<file path="config.mk">
export PLATFORM = asap7
export DESIGN_NAME = branch_resolve_queue
export DESIGN_NICKNAME = d
export VERILOG_FILES = /design/src/rtl/bp_pkg.sv /design/src/rtl/bp_sat_count.sv /design/src/rtl/branch_resolve_queue.sv
export SDC_FILE = /design/constraint.sdc
export NUM_CORES = 1
export LEC_CHECK = 0
export ABC_AREA = 1
export CELL_PAD_IN_SITES_DETAIL_PLACEMENT = 0
export CELL_PAD_IN_SITES_GLOBAL_PLACEMENT = 1
export CORE_ASPECT_RATIO = 1.4
export CORE_MARGIN = 1.5
export CORE_UTILIZATION = 45
export CORNER = TC
export CTS_BUF_LIST = BUFx8_ASAP7_75t_R
export DETAILED_ROUTE_END_ITERATION = 7
export DONT_BUFFER_PORTS = 1
export GPL_ROUTABILITY_DRIVEN = 0
export PLACE_DENSITY_LB_ADDON = 0.1
export SLEW_MARGIN = 25
export SYNTH_ARGS = -nofsm -noshare
export SYNTH_HDL_FRONTEND = slang
export SYNTH_HIERARCHICAL = 1
export SYNTH_MINIMUM_KEEP_SIZE = 0
export SYNTH_SLANG_ARGS = --single-unit
</file>
<file path="constraint.sdc">
# times in ps, capacitances in fF
create_clock -name clock -period 380 [get_ports clock]
set_clock_uncertainty 10 [all_clocks]
set_input_delay 0 -clock clock [delete_from_list [all_inputs] [get_ports clock]]
set_output_delay 0 -clock clock [all_outputs]
set_load 0.5 [all_outputs]
</file>
<file path="src/rtl/bp_pkg.sv">
// rtl/bp_pkg.sv - shared types and defaults for the branch predictor resolution side
package bp_pkg;

  localparam int BP_PC_W     = 10;
  localparam int BP_RQ_DEPTH = 8;

  typedef struct packed {
    logic [BP_PC_W-1:0] pc;
    logic               taken;
  } bp_entry_t;

  typedef enum logic {
    ACTIVE = 1'b0,
    FLUSH  = 1'b1
  } rq_state_e;

endpackage

</file>
<file path="src/rtl/bp_sat_count.sv">
// rtl/bp_sat_count.sv - saturating up-counter that sticks at all-ones
module bp_sat_count #(
  parameter int W = 16
) (
  input  logic         clock,
  input  logic         reset,
  input  logic         i_inc,
  output logic [W-1:0] o_count
);

  logic [W-1:0] r_count;

  always_ff @(posedge clock or posedge reset) begin
    if (reset) begin
      r_count <= '0;
    end else if (i_inc && (r_count != {W{1'b1}})) begin
      r_count <= r_count + W'(1);
    end
  end

  assign o_count = r_count;

endmodule

</file>
<file path="src/rtl/branch_resolve_queue.sv">
// rtl/branch_resolve_queue.sv - in-order queue of issued predictions; resolves, trains and flushes on mispredict
module branch_resolve_queue
  import bp_pkg::*;
#(
  parameter int DEPTH  = BP_RQ_DEPTH,
  parameter int PC_W   = BP_PC_W,
  parameter int STAT_W = 16
) (
  input  logic                     clock,
  input  logic                     reset,
  input  logic                     pred_valid,
  input  logic [PC_W-1:0]          pred_pc,
  input  logic                     pred_taken,
  output logic                     pred_ready,
  input  logic                     res_valid,
  input  logic                     res_taken,
  output logic                     upd_valid,
  output logic [PC_W-1:0]          upd_pc,
  output logic                     upd_taken,
  output logic                     mispredict,
  output logic [PC_W-1:0]          mispredict_pc,
  output logic [$clog2(DEPTH):0]   occupancy,
  output logic [STAT_W-1:0]        resolved_cnt,
  output logic [STAT_W-1:0]        mispred_cnt,
  output logic                     underflow_err
);

  localparam int AW = $clog2(DEPTH);

  rq_state_e r_state, w_state_nxt;

  logic [PC_W-1:0] r_mem_pc    [DEPTH];
  logic            r_mem_taken [DEPTH];

  logic [AW:0]     r_wptr, r_rptr, w_wptr_nxt, w_rptr_nxt;
  logic [AW:0]     r_occ;
  logic            r_upd_valid, r_upd_taken, r_mispredict, r_underflow;
  logic [PC_W-1:0] r_upd_pc, r_mispredict_pc;

  logic            w_full, w_empty, w_active;
  logic            w_resolve, w_mispred, w_correct, w_push, w_underflow;
  logic [PC_W-1:0] w_head_pc;
  logic            w_head_taken;

  assign w_full       = (r_wptr[AW] != r_rptr[AW]) && (r_wptr[AW-1:0] == r_rptr[AW-1:0]);
  assign w_empty      = (r_wptr == r_rptr);
  assign w_active     = (r_state == ACTIVE);
  assign w_head_pc    = r_mem_pc[r_rptr[AW-1:0]];
  assign w_head_taken = r_mem_taken[r_rptr[AW-1:0]];

  // Resolutions are only honoured in ACTIVE; the FLUSH cycle swallows them silently.
  assign w_resolve   = res_valid && !w_empty && w_active;
  assign w_mispred   = w_resolve && (w_head_taken != res_taken);
  assign w_correct   = w_resolve && !w_mispred;
  assign w_underflow = res_valid && w_empty && w_active;

  assign pred_ready = w_active && !w_mispred && (!w_full || w_correct);
  assign w_push     = pred_valid && pred_ready;

  assign w_wptr_nxt = w_push ? (r_wptr + (AW+1)'(1)) : r_wptr;
  assign w_rptr_nxt = w_mispred ? r_wptr :
                      w_correct ? (r_rptr + (AW+1)'(1)) : r_rptr;

  always_ff @(posedge clock) begin
    if (w_push) begin
      r_mem_pc[r_wptr[AW-1:0]]    <= pred_pc;
      r_mem_taken[r_wptr[AW-1:0]] <= pred_taken;
    end
  end

  always_ff @(posedge clock or posedge reset) begin
    if (reset) begin
      r_state <= ACTIVE;
    end else begin
      r_state <= w_state_nxt;
    end
  end

  always_comb begin
    w_state_nxt = r_state;
    case (r_state)
      ACTIVE:  if (w_mispred) w_state_nxt = FLUSH;
      FLUSH:   w_state_nxt = ACTIVE;
      default: w_state_nxt = ACTIVE;
    endcase
  end

  always_ff @(posedge clock or posedge reset) begin
    if (reset) begin
      r_wptr          <= '0;
      r_rptr          <= '0;
      r_occ           <= '0;
      r_upd_valid     <= 1'b0;
      r_upd_pc        <= '0;
      r_upd_taken     <= 1'b0;
      r_mispredict    <= 1'b0;
      r_mispredict_pc <= '0;
      r_underflow     <= 1'b0;
    end else begin
      r_wptr          <= w_wptr_nxt;
      r_rptr          <= w_rptr_nxt;
      r_occ           <= w_wptr_nxt - w_rptr_nxt;
      r_upd_valid     <= w_resolve;
      r_upd_pc        <= w_resolve ? w_head_pc : '0;
      r_upd_taken     <= w_resolve && res_taken;
      r_mispredict    <= w_mispred;
      r_mispredict_pc <= w_mispred ? w_head_pc : '0;
      if (w_underflow) begin
        r_underflow <= 1'b1;
      end
    end
  end

  bp_sat_count #(.W(STAT_W)) u_resolved_cnt (
    .clock   (clock),
    .reset   (reset),
    .i_inc   (w_resolve),
    .o_count (resolved_cnt)
  );

  bp_sat_count #(.W(STAT_W)) u_mispred_cnt (
    .clock   (clock),
    .reset   (reset),
    .i_inc   (w_mispred),
    .o_count (mispred_cnt)
  );

  assign upd_valid     = r_upd_valid;
  assign upd_pc        = r_upd_pc;
  assign upd_taken     = r_upd_taken;
  assign mispredict    = r_mispredict;
  assign mispredict_pc = r_mispredict_pc;
  assign occupancy     = r_occ;
  assign underflow_err = r_underflow;

endmodule

</file>
==> results of run 1 <==
## path summary, 6_finish.rpt
kind / startpoint / to / slack, ps / cells after the start
worst max-delay path: r_rptr[0]$_DFF_PP0_ / r_mem_pc[0][8]$_DFFE_PP_ / -19 / 14
worst min-delay path: pred_valid / r_wptr[2]$_DFF_PP0_ / -56 / 2
worst max register to register: r_rptr[0]$_DFF_PP0_ / r_mem_pc[0][8]$_DFFE_PP_ / -19 / 14
worst min register to register: u_resolved_cnt/o_count[2]$_DFFE_PP0P_ / u_resolved_cnt/o_count[2]$_DFFE_PP0P_ / 53 / 1
max in group asynchronous: reset / u_mispred_cnt/o_count[15]$_DFFE_PP0P_ / 305 / 7
min in group asynchronous: reset / u_resolved_cnt/o_count[8]$_DFFE_PP0P_ / 11 / 5
## cells by family (layout without fill, tap and decap cells)
kind of cell               Yosys count  count (layout)  share of synthesized area, %
other                                3              68                         0.109
adders and majority gates            1               1                         0.170
buffers and inverters              144             290                          7.59
DFF                                156             156                          42.9
xor gates and xnor gates            28              28                          3.81
and+or+nand+nor                    297             297                          24.8
AOI/OAI and AO/OA                  251             251                          20.6
## sequential cells by signal, summed over array words and instances, names as in the netlist
| signal | count |
|---|---|
| upd_valid | 1 |
| r_rptr | 4 |
| upd_pc | 10 |
| r_mem_pc | 80 |
| occupancy | 4 |
| u_resolved_cnt/o_count | 16 |
| r_mem_taken | 8 |
| mispredict | 1 |
| upd_taken | 1 |
| mispredict_pc | 10 |
| u_mispred_cnt/o_count | 16 |
| r_wptr | 4 |
| underflow_err | 1 |
## worst max-delay path, cell delays in order (launching register included)
cell,delay [ps]
DFFASRHQNx1,64
BUFx6f,27
INVx8,13
BUFx6f,19
OAI21x1,17
NOR2x1,15
OAI21x1,21
AND3x1,30
OAI21x1,21
NOR2x2,19
NAND2x2,13
OR3x2,42
BUFx6f,27
NAND2x1,15
OA21x2,23
## routing by layer
layer,part of all wire [%],vias to the layer above,track usage (%)
M1,-,3143,-
M2,37,4537,16.7
M3,55,289,18.0
M4,5.9,43,2.01
M5,2.0,0,1.78
M6,0,0,0
M7,0,-,0
## synthesized netlist by cell type (6+ instances only)
cell type    number
AND3x1           15
XOR2x2           23
NAND2x2           7
BUFx3             6
AOI21x1          30
AND2x2           23
AO21x1          135
NOR2x1          111
INVx1            94
OA21x2           44
OAI21x1          32
NOR3x1           10
BUFx6f           11
DFFHQNx1         88
AO32x1           10
DFFASRHQNx1      68
BUFx2            22
NAND2x1          88
NAND3x1          23
NOR2x2           12
## power groups by stage
| stage | Clock (mW) | Sequential (mW) | Combinational, mW |
|---|---|---|---|
| 2_1_floorplan | 0 | 0.979 | 1.19 |
| 4_1_cts | 0.377 | 0.985 | 1.50 |
| 5_1_grt | 0.392 | 1.01 | 1.62 |
| 6_report | 0.372 | 0.993 | 1.54 |
| 3_5_place_dp | 0 | 1.00 | 1.42 |
| 3_3_place_gp | 0 | 0.999 | 1.40 |
## cell type report
type | count | area, um2
fill | 1399 | 120
multi-input combinational | 577 | 62.1
sequential | 156 | 51.4
timing repair buffer | 158 | 14.5
inverter | 100 | 4.65
tap | 142 | 4.14
clock buffer | 18 | 3.15
tie | 68 | 2.97
clock inverter | 14 | 1.41
## what timing repair did
action,4_1_cts,5_1_grt
endpoints found under the setup margin,88,105
cloned,0,4
hold endpoints to repair,182,11
pin swaps,26,26
setup buffers,10,7
gates resized for setup,26,30
## stage by stage
stage / total power, mW / hold slack (ps) / setup TNS (ps)
2_1_floorplan: 2.17 / -3.19 / -1103
3_3_place_gp: 2.40 / -2.55 / -832
3_5_place_dp: 2.42 / -2.51 / -1189
4_1_cts: 2.86 / -62.1 / -708
5_1_grt: 3.02 / -60.1 / -2148
6_report: 2.91 / -56.3 / -949
==> flow_metrics.env, run 1 <==
export IMPL_outcome="finished with violations"
export IMPL_synth_async_reset_ratio_pct=43.6
export IMPL_die_h_um=22.3
export IMPL_period_minus_slack_ps=399
export IMPL_dieArea_um2=375
export IMPL_vias=8012
export IMPL_syn_inst=880
export IMPL_vias_per_cell=6.50
export IMPL_clkTransAtPathRegs_ps=17
export IMPL_finalHoldWorstSlack_ps=-56.3
export IMPL_rsz0062_at_grt="yes"
export IMPL_synth_largest_area_cell="DFFASRHQNx1"
export IMPL_end_kind="flop"
export IMPL_synth_area_um2=120
export IMPL_hold_class="input port to flop"
export IMPL_clk_latency_ps=64
export IMPL_wl_m2_um=918
export IMPL_post_route_util_pct=54.7
export IMPL_wl_m4_um=146
export IMPL_slew_limit_headroom_pct=56.0
export IMPL_drc=0
export IMPL_ir_drop_mv=5.65
export IMPL_cp_start_kind="flop"
export IMPL_grt_pass1_wl_mm=3.89
export IMPL_htreeDepth=4
export IMPL_finalHoldViolations=12
export IMPL_ant_nets=0
export IMPL_final_nets=1095
export IMPL_fin_ws_ps=-19.1
export IMPL_tightest_slew_ps=141
export IMPL_ys_seq_elements=156
export IMPL_synth_area_per_cell_um2=0.136
export IMPL_p_sw_share_pct=38.5
export IMPL_critPathKind="flop to flop"
export IMPL_power_density_nw_per_um2=20200
export IMPL_antennaDiodeCount=0
export IMPL_routedWlPerCell_um=2.01
export IMPL_cts_made_buffers=17
export IMPL_cts_root_buf="BUFx8"
export IMPL_postLayoutCellArea_um2=144
export IMPL_drt_pass1_iter_count=4
export IMPL_ys_flop_type="DFFHQNx1"
export IMPL_grt_max_degree=42
export IMPL_final_common_cell="AO21x1"
export IMPL_critPathRequiredTime_ps=422
export IMPL_tritoncts="done"
export IMPL_p_comb_share_pct=53.1
export IMPL_violations="negative hold slack, negative setup slack"
export IMPL_yosysWarnings=34
export IMPL_clock_sinks=156
export IMPL_internal_power_mw=1.79
export IMPL_syn2layout_area_growth_pct=20.4
export IMPL_initial_utilization_pct=45.4
export IMPL_holdBufCountCts=61
export IMPL_p_leak_nw=110
export IMPL_dp_cells=1119
export IMPL_post_place_ws_ps=-23.1
export IMPL_max_cap_violations=0
export IMPL_p_seq_share_pct=34.1
export IMPL_place_hpwl_mm=1.76
export IMPL_core_um2=264
export IMPL_period_share_pct=105
export IMPL_synthTopCellsByArea="DFFASRHQNx1, DFFHQNx1, AO21x1, NOR2x1, NAND2x1"
export IMPL_crit_arrival_ps=441
export IMPL_drt_iter0_drc=117
export IMPL_ctsLongestPathBuffers=2
export IMPL_worst_path_max_fanout=8
export IMPL_die_x_um=16.8
export IMPL_final_cell_mix="AO21x1, NOR2x1, INVx1"
export IMPL_grt_usage_pct=7.99
export IMPL_synth_top_cell_area_share_pct=21.5
export IMPL_dpl_cell_area_um2=130
export IMPL_routed_wl_mm=2.48
export IMPL_io_buffers=0
export IMPL_pwr_share_clk_pct=12.8
export IMPL_ys_seq_area_share_pct=42.9
export IMPL_io_pins=77
export IMPL_grt_pass1_vias=7686
export IMPL_core_rowCount=71
export IMPL_drive_gt1_share_pct=31.9
export IMPL_wl_m3_mm=1.36
export IMPL_final_max_slew_viol_count=0
export IMPL_p_sw_mw=1.12
export IMPL_ys_types=32
export IMPL_grt_overflow=0
export IMPL_timing_fmax_mhz=2510
export IMPL_fin_cells=1233
export IMPL_final_setup_viol_count=93
No activity file was read; power rests on OpenSTA's default activity.
==> run 2: changes to the inputs <==
--- a/config.mk
+++ b/config.mk
@@ -6,5 +6,5 @@
 export NUM_CORES = 1
 export LEC_CHECK = 0
-export ABC_AREA = 1
+export ABC_AREA = 0
 export CELL_PAD_IN_SITES_DETAIL_PLACEMENT = 0
 export CELL_PAD_IN_SITES_GLOBAL_PLACEMENT = 1
--- a/constraint.sdc
+++ b/constraint.sdc
@@ -4,3 +4,3 @@
 set_input_delay 0 -clock clock [delete_from_list [all_inputs] [get_ports clock]]
 set_output_delay 0 -clock clock [all_outputs]
-set_load 0.5 [all_outputs]
+set_load 1 [all_outputs]
==> run 2 against run 1 <==
The run ends with negative setup slack unresolved. Via count is 7.0% lower. Flip-flop and latch count is the same. Worst setup slack got worse by 28 ps. Critical path depth decreased by 3. Total power shrank 4.3%. Sequential power fell by 3.2%. Final cell count shrank 8.1%. Register-to-register slack lost 28 ps. First-iteration DRC count down 11%. Clock power grew 3%. Sequential share of layout area increased by 2.6 points. Maximum frequency shrank 6.6%. Critical endpoint is now r_mem_pc[4][4]$_DFFE_PP_. Largest cell class unchanged. Highest routed layer unchanged.
==> flow_metrics.env, run 2 <==
export IMPL_outcome="finished with violations"
export IMPL_violations="negative setup slack"
export IMPL_ys_flop_type="DFFHQNx1"
export IMPL_path_cells="XOR2x2, OR4x1, NAND3x1, AO211x2, BUFx3, AND3x4, NAND2x2, OR3x2, BUFx12f, NAND2x2, OA21x2"
export IMPL_end_kind="flop"
export IMPL_yosysWarnings=34
export IMPL_synth_async_reset_ratio_pct=43.6
export IMPL_fin_ws_ps=-47.4
export IMPL_core_rowCount=67
export IMPL_ys_types=35
export IMPL_syn_inst=798
export IMPL_place_hpwl_mm=1.59
export IMPL_period_minus_slack_ps=427
export IMPL_worst_path_max_fanout=6
export IMPL_finalPower_mw=2.78
export IMPL_grt_max_degree=44
export IMPL_routed_wl_mm=2.49
export IMPL_synthTopCellsByArea="DFFASRHQNx1, DFFHQNx1, OA21x2, NAND2x1, INVx1"
export IMPL_largest_reg_flops=80
export IMPL_rsz0062_at_grt="yes"
export IMPL_critPathRequiredTime_ps=421
export IMPL_reg2reg_depth=11
export IMPL_ir_drop_mv=5.40
export IMPL_cp_start_kind="flop"
export IMPL_crit_family="simple AND/OR/NAND/NOR gates"
export IMPL_drt_iter0_drc=104
export IMPL_syn2layout_area_growth_pct=22.8
export IMPL_vias_per_cell=6.58
export IMPL_slowest_delay_ps=77
export IMPL_grt_overflow=0
export IMPL_dieArea_um2=348
export IMPL_drt_pass1_iter_count=3
export IMPL_ys_seq_area_share_pct=46.9
export IMPL_clk_latency_ps=64
export IMPL_p_leak_nw=110
export IMPL_final_common_cell="INVx1"
export IMPL_grt_pass1_wl_mm=3.57
export IMPL_synth_area_per_cell_um2=0.137
export IMPL_critPathKind="flop to flop"
export IMPL_io_buffers=0
export IMPL_io_pins=77
export IMPL_slew_limit_headroom_pct=57.4
export IMPL_period_share_pct=112
export IMPL_yosysMostFrequentCell="INVx1"
export IMPL_vias=7452
export IMPL_final_setup_viol_count=110
export IMPL_initial_utilization_pct=46.0
export IMPL_num_fill_cells=1238
export IMPL_die_x_um=16.2
export IMPL_tns_ps=-3015
export IMPL_hold_class="input port to asynchronous set/reset pin"
export IMPL_ctsLongestPathBuffers=2
export IMPL_final_max_slew_viol_count=0
export IMPL_ant_nets=0
export IMPL_htreeDepth=4
export IMPL_die_h_um=21.5
export IMPL_synth_top_cell_area_share_pct=23.5
export IMPL_drive_gt1_share_pct=43.2
export IMPL_finalHoldViolations=0
export IMPL_crit_arrival_ps=468
export IMPL_core_um2=238
export IMPL_drc=0
export IMPL_tightest_slew_ps=136
export IMPL_power_density_nw_per_um2=20700
export IMPL_clkTransAtPathRegs_ps=19
export IMPL_r2r_setup_slack_ps=-47
export IMPL_cts_made_buffers=17
export IMPL_final_cell_mix="INVx1, DFFHQNx1, OA21x2"
export IMPL_synth_largest_area_cell="DFFASRHQNx1"
export IMPL_synth_area_um2=110
export IMPL_finalHoldWorstSlack_ps=9.78
export IMPL_tritoncts="done"
export IMPL_routedWlPerCell_um=2.20
export IMPL_grt_pass1_vias=6800
export IMPL_path_buf_inv=2
export IMPL_clock_sinks=156
export IMPL_final_nets=1003
export IMPL_ys_seq_elements=156
export IMPL_antennaDiodeCount=0
export IMPL_synth_common_cells="INVx1, NAND2x1, DFFHQNx1, OA21x2, DFFASRHQNx1"
export IMPL_timing_fmax_mhz=2340
export IMPL_cp_common_cell="NAND2x2"
export IMPL_cp_depth=11
export IMPL_crit_path_top_delay_cell="DFFASRHQNx1"
export IMPL_max_cap_violations=0
export IMPL_cts_root_buf="BUFx8"
export IMPL_grt_usage_pct=8.08
[run 2: per-layer routing]
metal,track usage (%),vias to the layer above,wire length [um]
M1,-,2879,-
M2,17.0,4227,952
M3,18.3,296,1370
M4,1.94,50,129
M5,1.63,0,41
M6,0,0,0
M7,0,-,0
[run 2: worst paths after layout]
path                                                  startpoint                                    end
min                                                        reset   u_mispred_cnt/o_count[2]$_DFFE_PP0P_
max                                          r_rptr[0]$_DFF_PP0_               r_mem_pc[4][4]$_DFFE_PP_
max in group asynchronous                                  reset  u_resolved_cnt/o_count[2]$_DFFE_PP0P_
min reg2reg                u_mispred_cnt/o_count[15]$_DFFE_PP0P_  u_mispred_cnt/o_count[15]$_DFFE_PP0P_
min in group clock                                    pred_pc[6]               r_mem_pc[1][6]$_DFFE_PP_
max reg2reg                                  r_rptr[0]$_DFF_PP0_               r_mem_pc[4][4]$_DFFE_PP_
[run 2: cells by family after synthesis]
| family | synth area share [%] |
|---|---|
| flops | 46.9 |
| xor+xnor | 5.95 |
| fa+ha+maj | 0.426 |
| buf+inv | 7.78 |
| other cells | 0.120 |
| compound gates | 17.6 |
| simple gates | 21.2 |
[run 2: area by class of cell]
| cell class | count | area, um2 | area share (%) |
|---|---|---|---|
| clock buffers | 18 | 3.15 | 2.34 |
| clock inverters | 14 | 1.78 | 1.32 |
| inverters | 117 | 5.29 | 3.93 |
| multi-input cells | 482 | 51.7 | 38.4 |
| flip-flops and latches | 156 | 51.4 | 38.2 |
| well taps | 134 | 3.91 | 2.90 |
| tie cells | 68 | 2.97 | 2.21 |
| repair buffers | 144 | 14.4 | 10.7 |
[run 2: worst register-to-register path, stage by stage (launching register included)]
cell and delay [ps]:
DFFASRHQNx1 77, XOR2x2 37, OR4x1 42, NAND3x1 27, AO211x2 35, BUFx3 21, AND3x4 29, NAND2x2 12
OR3x2 50, BUFx12f 27, NAND2x2 26, OA21x2 22
[run 2: report_power, final]
part           leakage (nW)  switching (mW)  total, mW  internal (mW)
Clock                  5.95           0.203      0.385          0.181
Combinational          73.2           0.635       1.44          0.804
Sequential             31.3           0.153      0.961          0.808
[run 2: metrics by stage]
stage               instances  utilization (%)  worst slack [ps]  area (um2)
global placement         1006             49.6             -40.3         118
detailed placement       1006             49.6             -48.0         118
finish                   1133             56.5             -47.4         135
floorplan                 863                -             -47.4         113
CTS                      1112             54.4             -41.2         130
global route             1133             56.5             -53.4         135
[run 2: repair_timing]
action	4_1_cts	5_1_grt
cloned	2	13
setup buffers	11	8
pin swaps	24	10
endpoints found under the setup margin	119	111
hold endpoints to repair	160	0
hold buffers	61	0
resized for setup	17	72
==> run 3: changes to the inputs <==
- CELL_PAD_IN_SITES_DETAIL_PLACEMENT: 0 -> 2
- CELL_PAD_IN_SITES_GLOBAL_PLACEMENT: 1 -> 2
- CORE_UTILIZATION: 45 -> 40
==> run 3 against run 2 <==
The flow still finishes with violations (negative setup slack). Critical path depth fell by 1. Hold slack lost 1.5 ps. Final cell count decreased by 1.1%. Register-to-register slack improved by 9 ps. Critical path type unchanged.
==> flow_metrics.env, run 3 (synthesis results as in run 2) <==
export IMPL_pwr_share_clk_pct=14.3
export IMPL_core_rowCount=72
export IMPL_p_sw_share_pct=35.7
export IMPL_crit_arrival_ps=454
export IMPL_clkTransAtPathRegs_ps=18
export IMPL_ctsLongestPathBuffers=2
export IMPL_wl_m3_mm=1.46
export IMPL_worst_path_max_fanout=5
export IMPL_rsz0062_at_grt="yes"
export IMPL_cts_made_buffers=17
export IMPL_max_cap_violations=0
export IMPL_finalHoldViolations=0
export IMPL_violations="negative setup slack"
export IMPL_clock_sinks=156
export IMPL_tritoncts="done"
export IMPL_p_seq_share_pct=35.5
export IMPL_end_kind="flop"
export IMPL_routed_wl_mm=2.64
export IMPL_antennaDiodeCount=0
export IMPL_drc=0
export IMPL_core_um2=271
export IMPL_timing_fmax_mhz=2390
export IMPL_ir_drop_mv=4.78
export IMPL_p_leak_nw=99.6
export IMPL_syn2layout_area_growth_pct=17.6
export IMPL_fin_ws_ps=-38.1
export IMPL_ant_nets=0
export IMPL_drive_gt1_share_pct=38.4
export IMPL_p_comb_share_pct=50.3
export IMPL_die_h_um=22.6
export IMPL_drt_iter0_drc=83
export IMPL_final_setup_viol_count=99
export IMPL_dieArea_um2=384
export IMPL_place_hpwl_mm=1.93
export IMPL_grt_usage_pct=8.55
export IMPL_final_cell_mix="INVx1, NAND2x1, DFFHQNx1"
export IMPL_post_place_ws_ps=-38.2
export IMPL_final_max_slew_viol_count=0
export IMPL_drt_pass1_iter_count=2
export IMPL_post_route_util_pct=47.6
export IMPL_cp_start_kind="flop"
export IMPL_io_pins=77
export IMPL_critPathKind="flop to flop"
export IMPL_grt_pass1_vias=7476
export IMPL_htreeDepth=4
export IMPL_hold_class="input port to flop"
export IMPL_cts_root_buf="BUFx8"
export IMPL_tightest_slew_ps=141
export IMPL_clk_latency_ps=65
export IMPL_finalPower_mw=2.69
export IMPL_largest_reg_flops=80
export IMPL_io_buffers=0
export IMPL_grt_max_degree=37
export IMPL_grt_overflow=0
export IMPL_period_share_pct=110
export IMPL_final_common_cell="INVx1"
export IMPL_outcome="finished with violations"
export IMPL_period_minus_slack_ps=418
export IMPL_power_density_nw_per_um2=20900
export IMPL_vias=7269
export IMPL_routedWlPerCell_um=2.35
export IMPL_critPathRequiredTime_ps=416
export IMPL_final_nets=980
export IMPL_die_x_um=17.0
export IMPL_grt_pass1_wl_mm=4.06
export IMPL_wl_m4_um=126
export IMPL_internal_power_mw=1.73
export IMPL_vias_per_cell=6.49
export IMPL_p_sw_mw=0.960
export IMPL_top_layer="M5"
export IMPL_wl_m2_um=996
export IMPL_initial_utilization_pct=40.5
export IMPL_slew_limit_headroom_pct=56.0
run 3: timing repair:
action                                  CTS  global route
endpoints found under the setup margin  112           107
endpoints found under the hold margin   162             0
setup buffers                             3             1
hold buffers                             61             0
gates resized for setup                   7             2
pin swaps                                 2             4
run 3: path summary, 6_finish.rpt:
| check | from | to | slack (ps) | cells past startpoint |
|---|---|---|---|---|
| min in group asynchronous | reset | u_resolved_cnt/o_count[2]$_DFFE_PP0P_ | 14 | 5 |
| worst min register to register | u_resolved_cnt/o_count[15]$_DFFE_PP0P_ | u_resolved_cnt/o_count[15]$_DFFE_PP0P_ | 50 | 1 |
| worst max-delay path | r_rptr[2]$_DFF_PP0_ | occupancy[2]$_DFF_PP0_ | -38 | 10 |
| worst min-delay path | pred_valid | r_wptr[1]$_DFF_PP0_ | 8 | 5 |
| max in group asynchronous | reset | u_mispred_cnt/o_count[9]$_DFFE_PP0P_ | 303 | 7 |
| worst max register to register | r_rptr[2]$_DFF_PP0_ | occupancy[2]$_DFF_PP0_ | -38 | 10 |
run 3: cell type report:
type	instances	area [um2]
fillers	1767	142
tie cells	68	2.97
clock inverters	12	1.06
clock buffers	20	3.50
repair buffers	121	10.7
multi-input cells	482	49.7
inverters	117	5.29
flip-flops and latches	156	51.4
well taps	144	4.20
run 3: metal layers:
layer / vias up / GRT usage (%)
M2: 4201 / 17.0
M6: 0 / 0
M7: - / 0
M5: 0 / 2.14
M1: 2835 / -
M4: 42 / 2.24
M3: 191 / 19.7
run 3: worst max-delay path, stage by stage, from the launching register on:
cell         delay [ps]
DFFASRHQNx1          71
INVx1                25
OA211x2              43
OR3x1                37
NAND3x1              33
AND4x2               44
XNOR2x2              39
INVx2                12
FAx1                 20
XOR2x2               34
XNOR2x2              28
run 3: power by group through the flow:
| stage | Clock [mW] | Combinational, mW | Sequential [mW] |
|---|---|---|---|
| floorplan | 0 | 1.13 | 0.953 |
| global route | 0.407 | 1.42 | 0.967 |
| global placement | 0 | 1.31 | 0.964 |
| detailed placement | 0 | 1.33 | 0.971 |
| CTS | 0.391 | 1.36 | 0.956 |
| finish | 0.385 | 1.35 | 0.955 |
run 3: per-stage QoR:
stage / TNS, ps / instances / instance area, um2 / hold WS [ps]
2_1_floorplan: -1313 / 863 / 113 / -3.68
3_3_place_gp: -1682 / 1023 / 119 / -2.53
3_5_place_dp: -2032 / 1023 / 119 / -2.64
4_1_cts: -1844 / 1119 / 129 / 5.29
5_1_grt: -3072 / 1120 / 129 / 5.38
6_report: -2039 / 1120 / 129 / 8.31
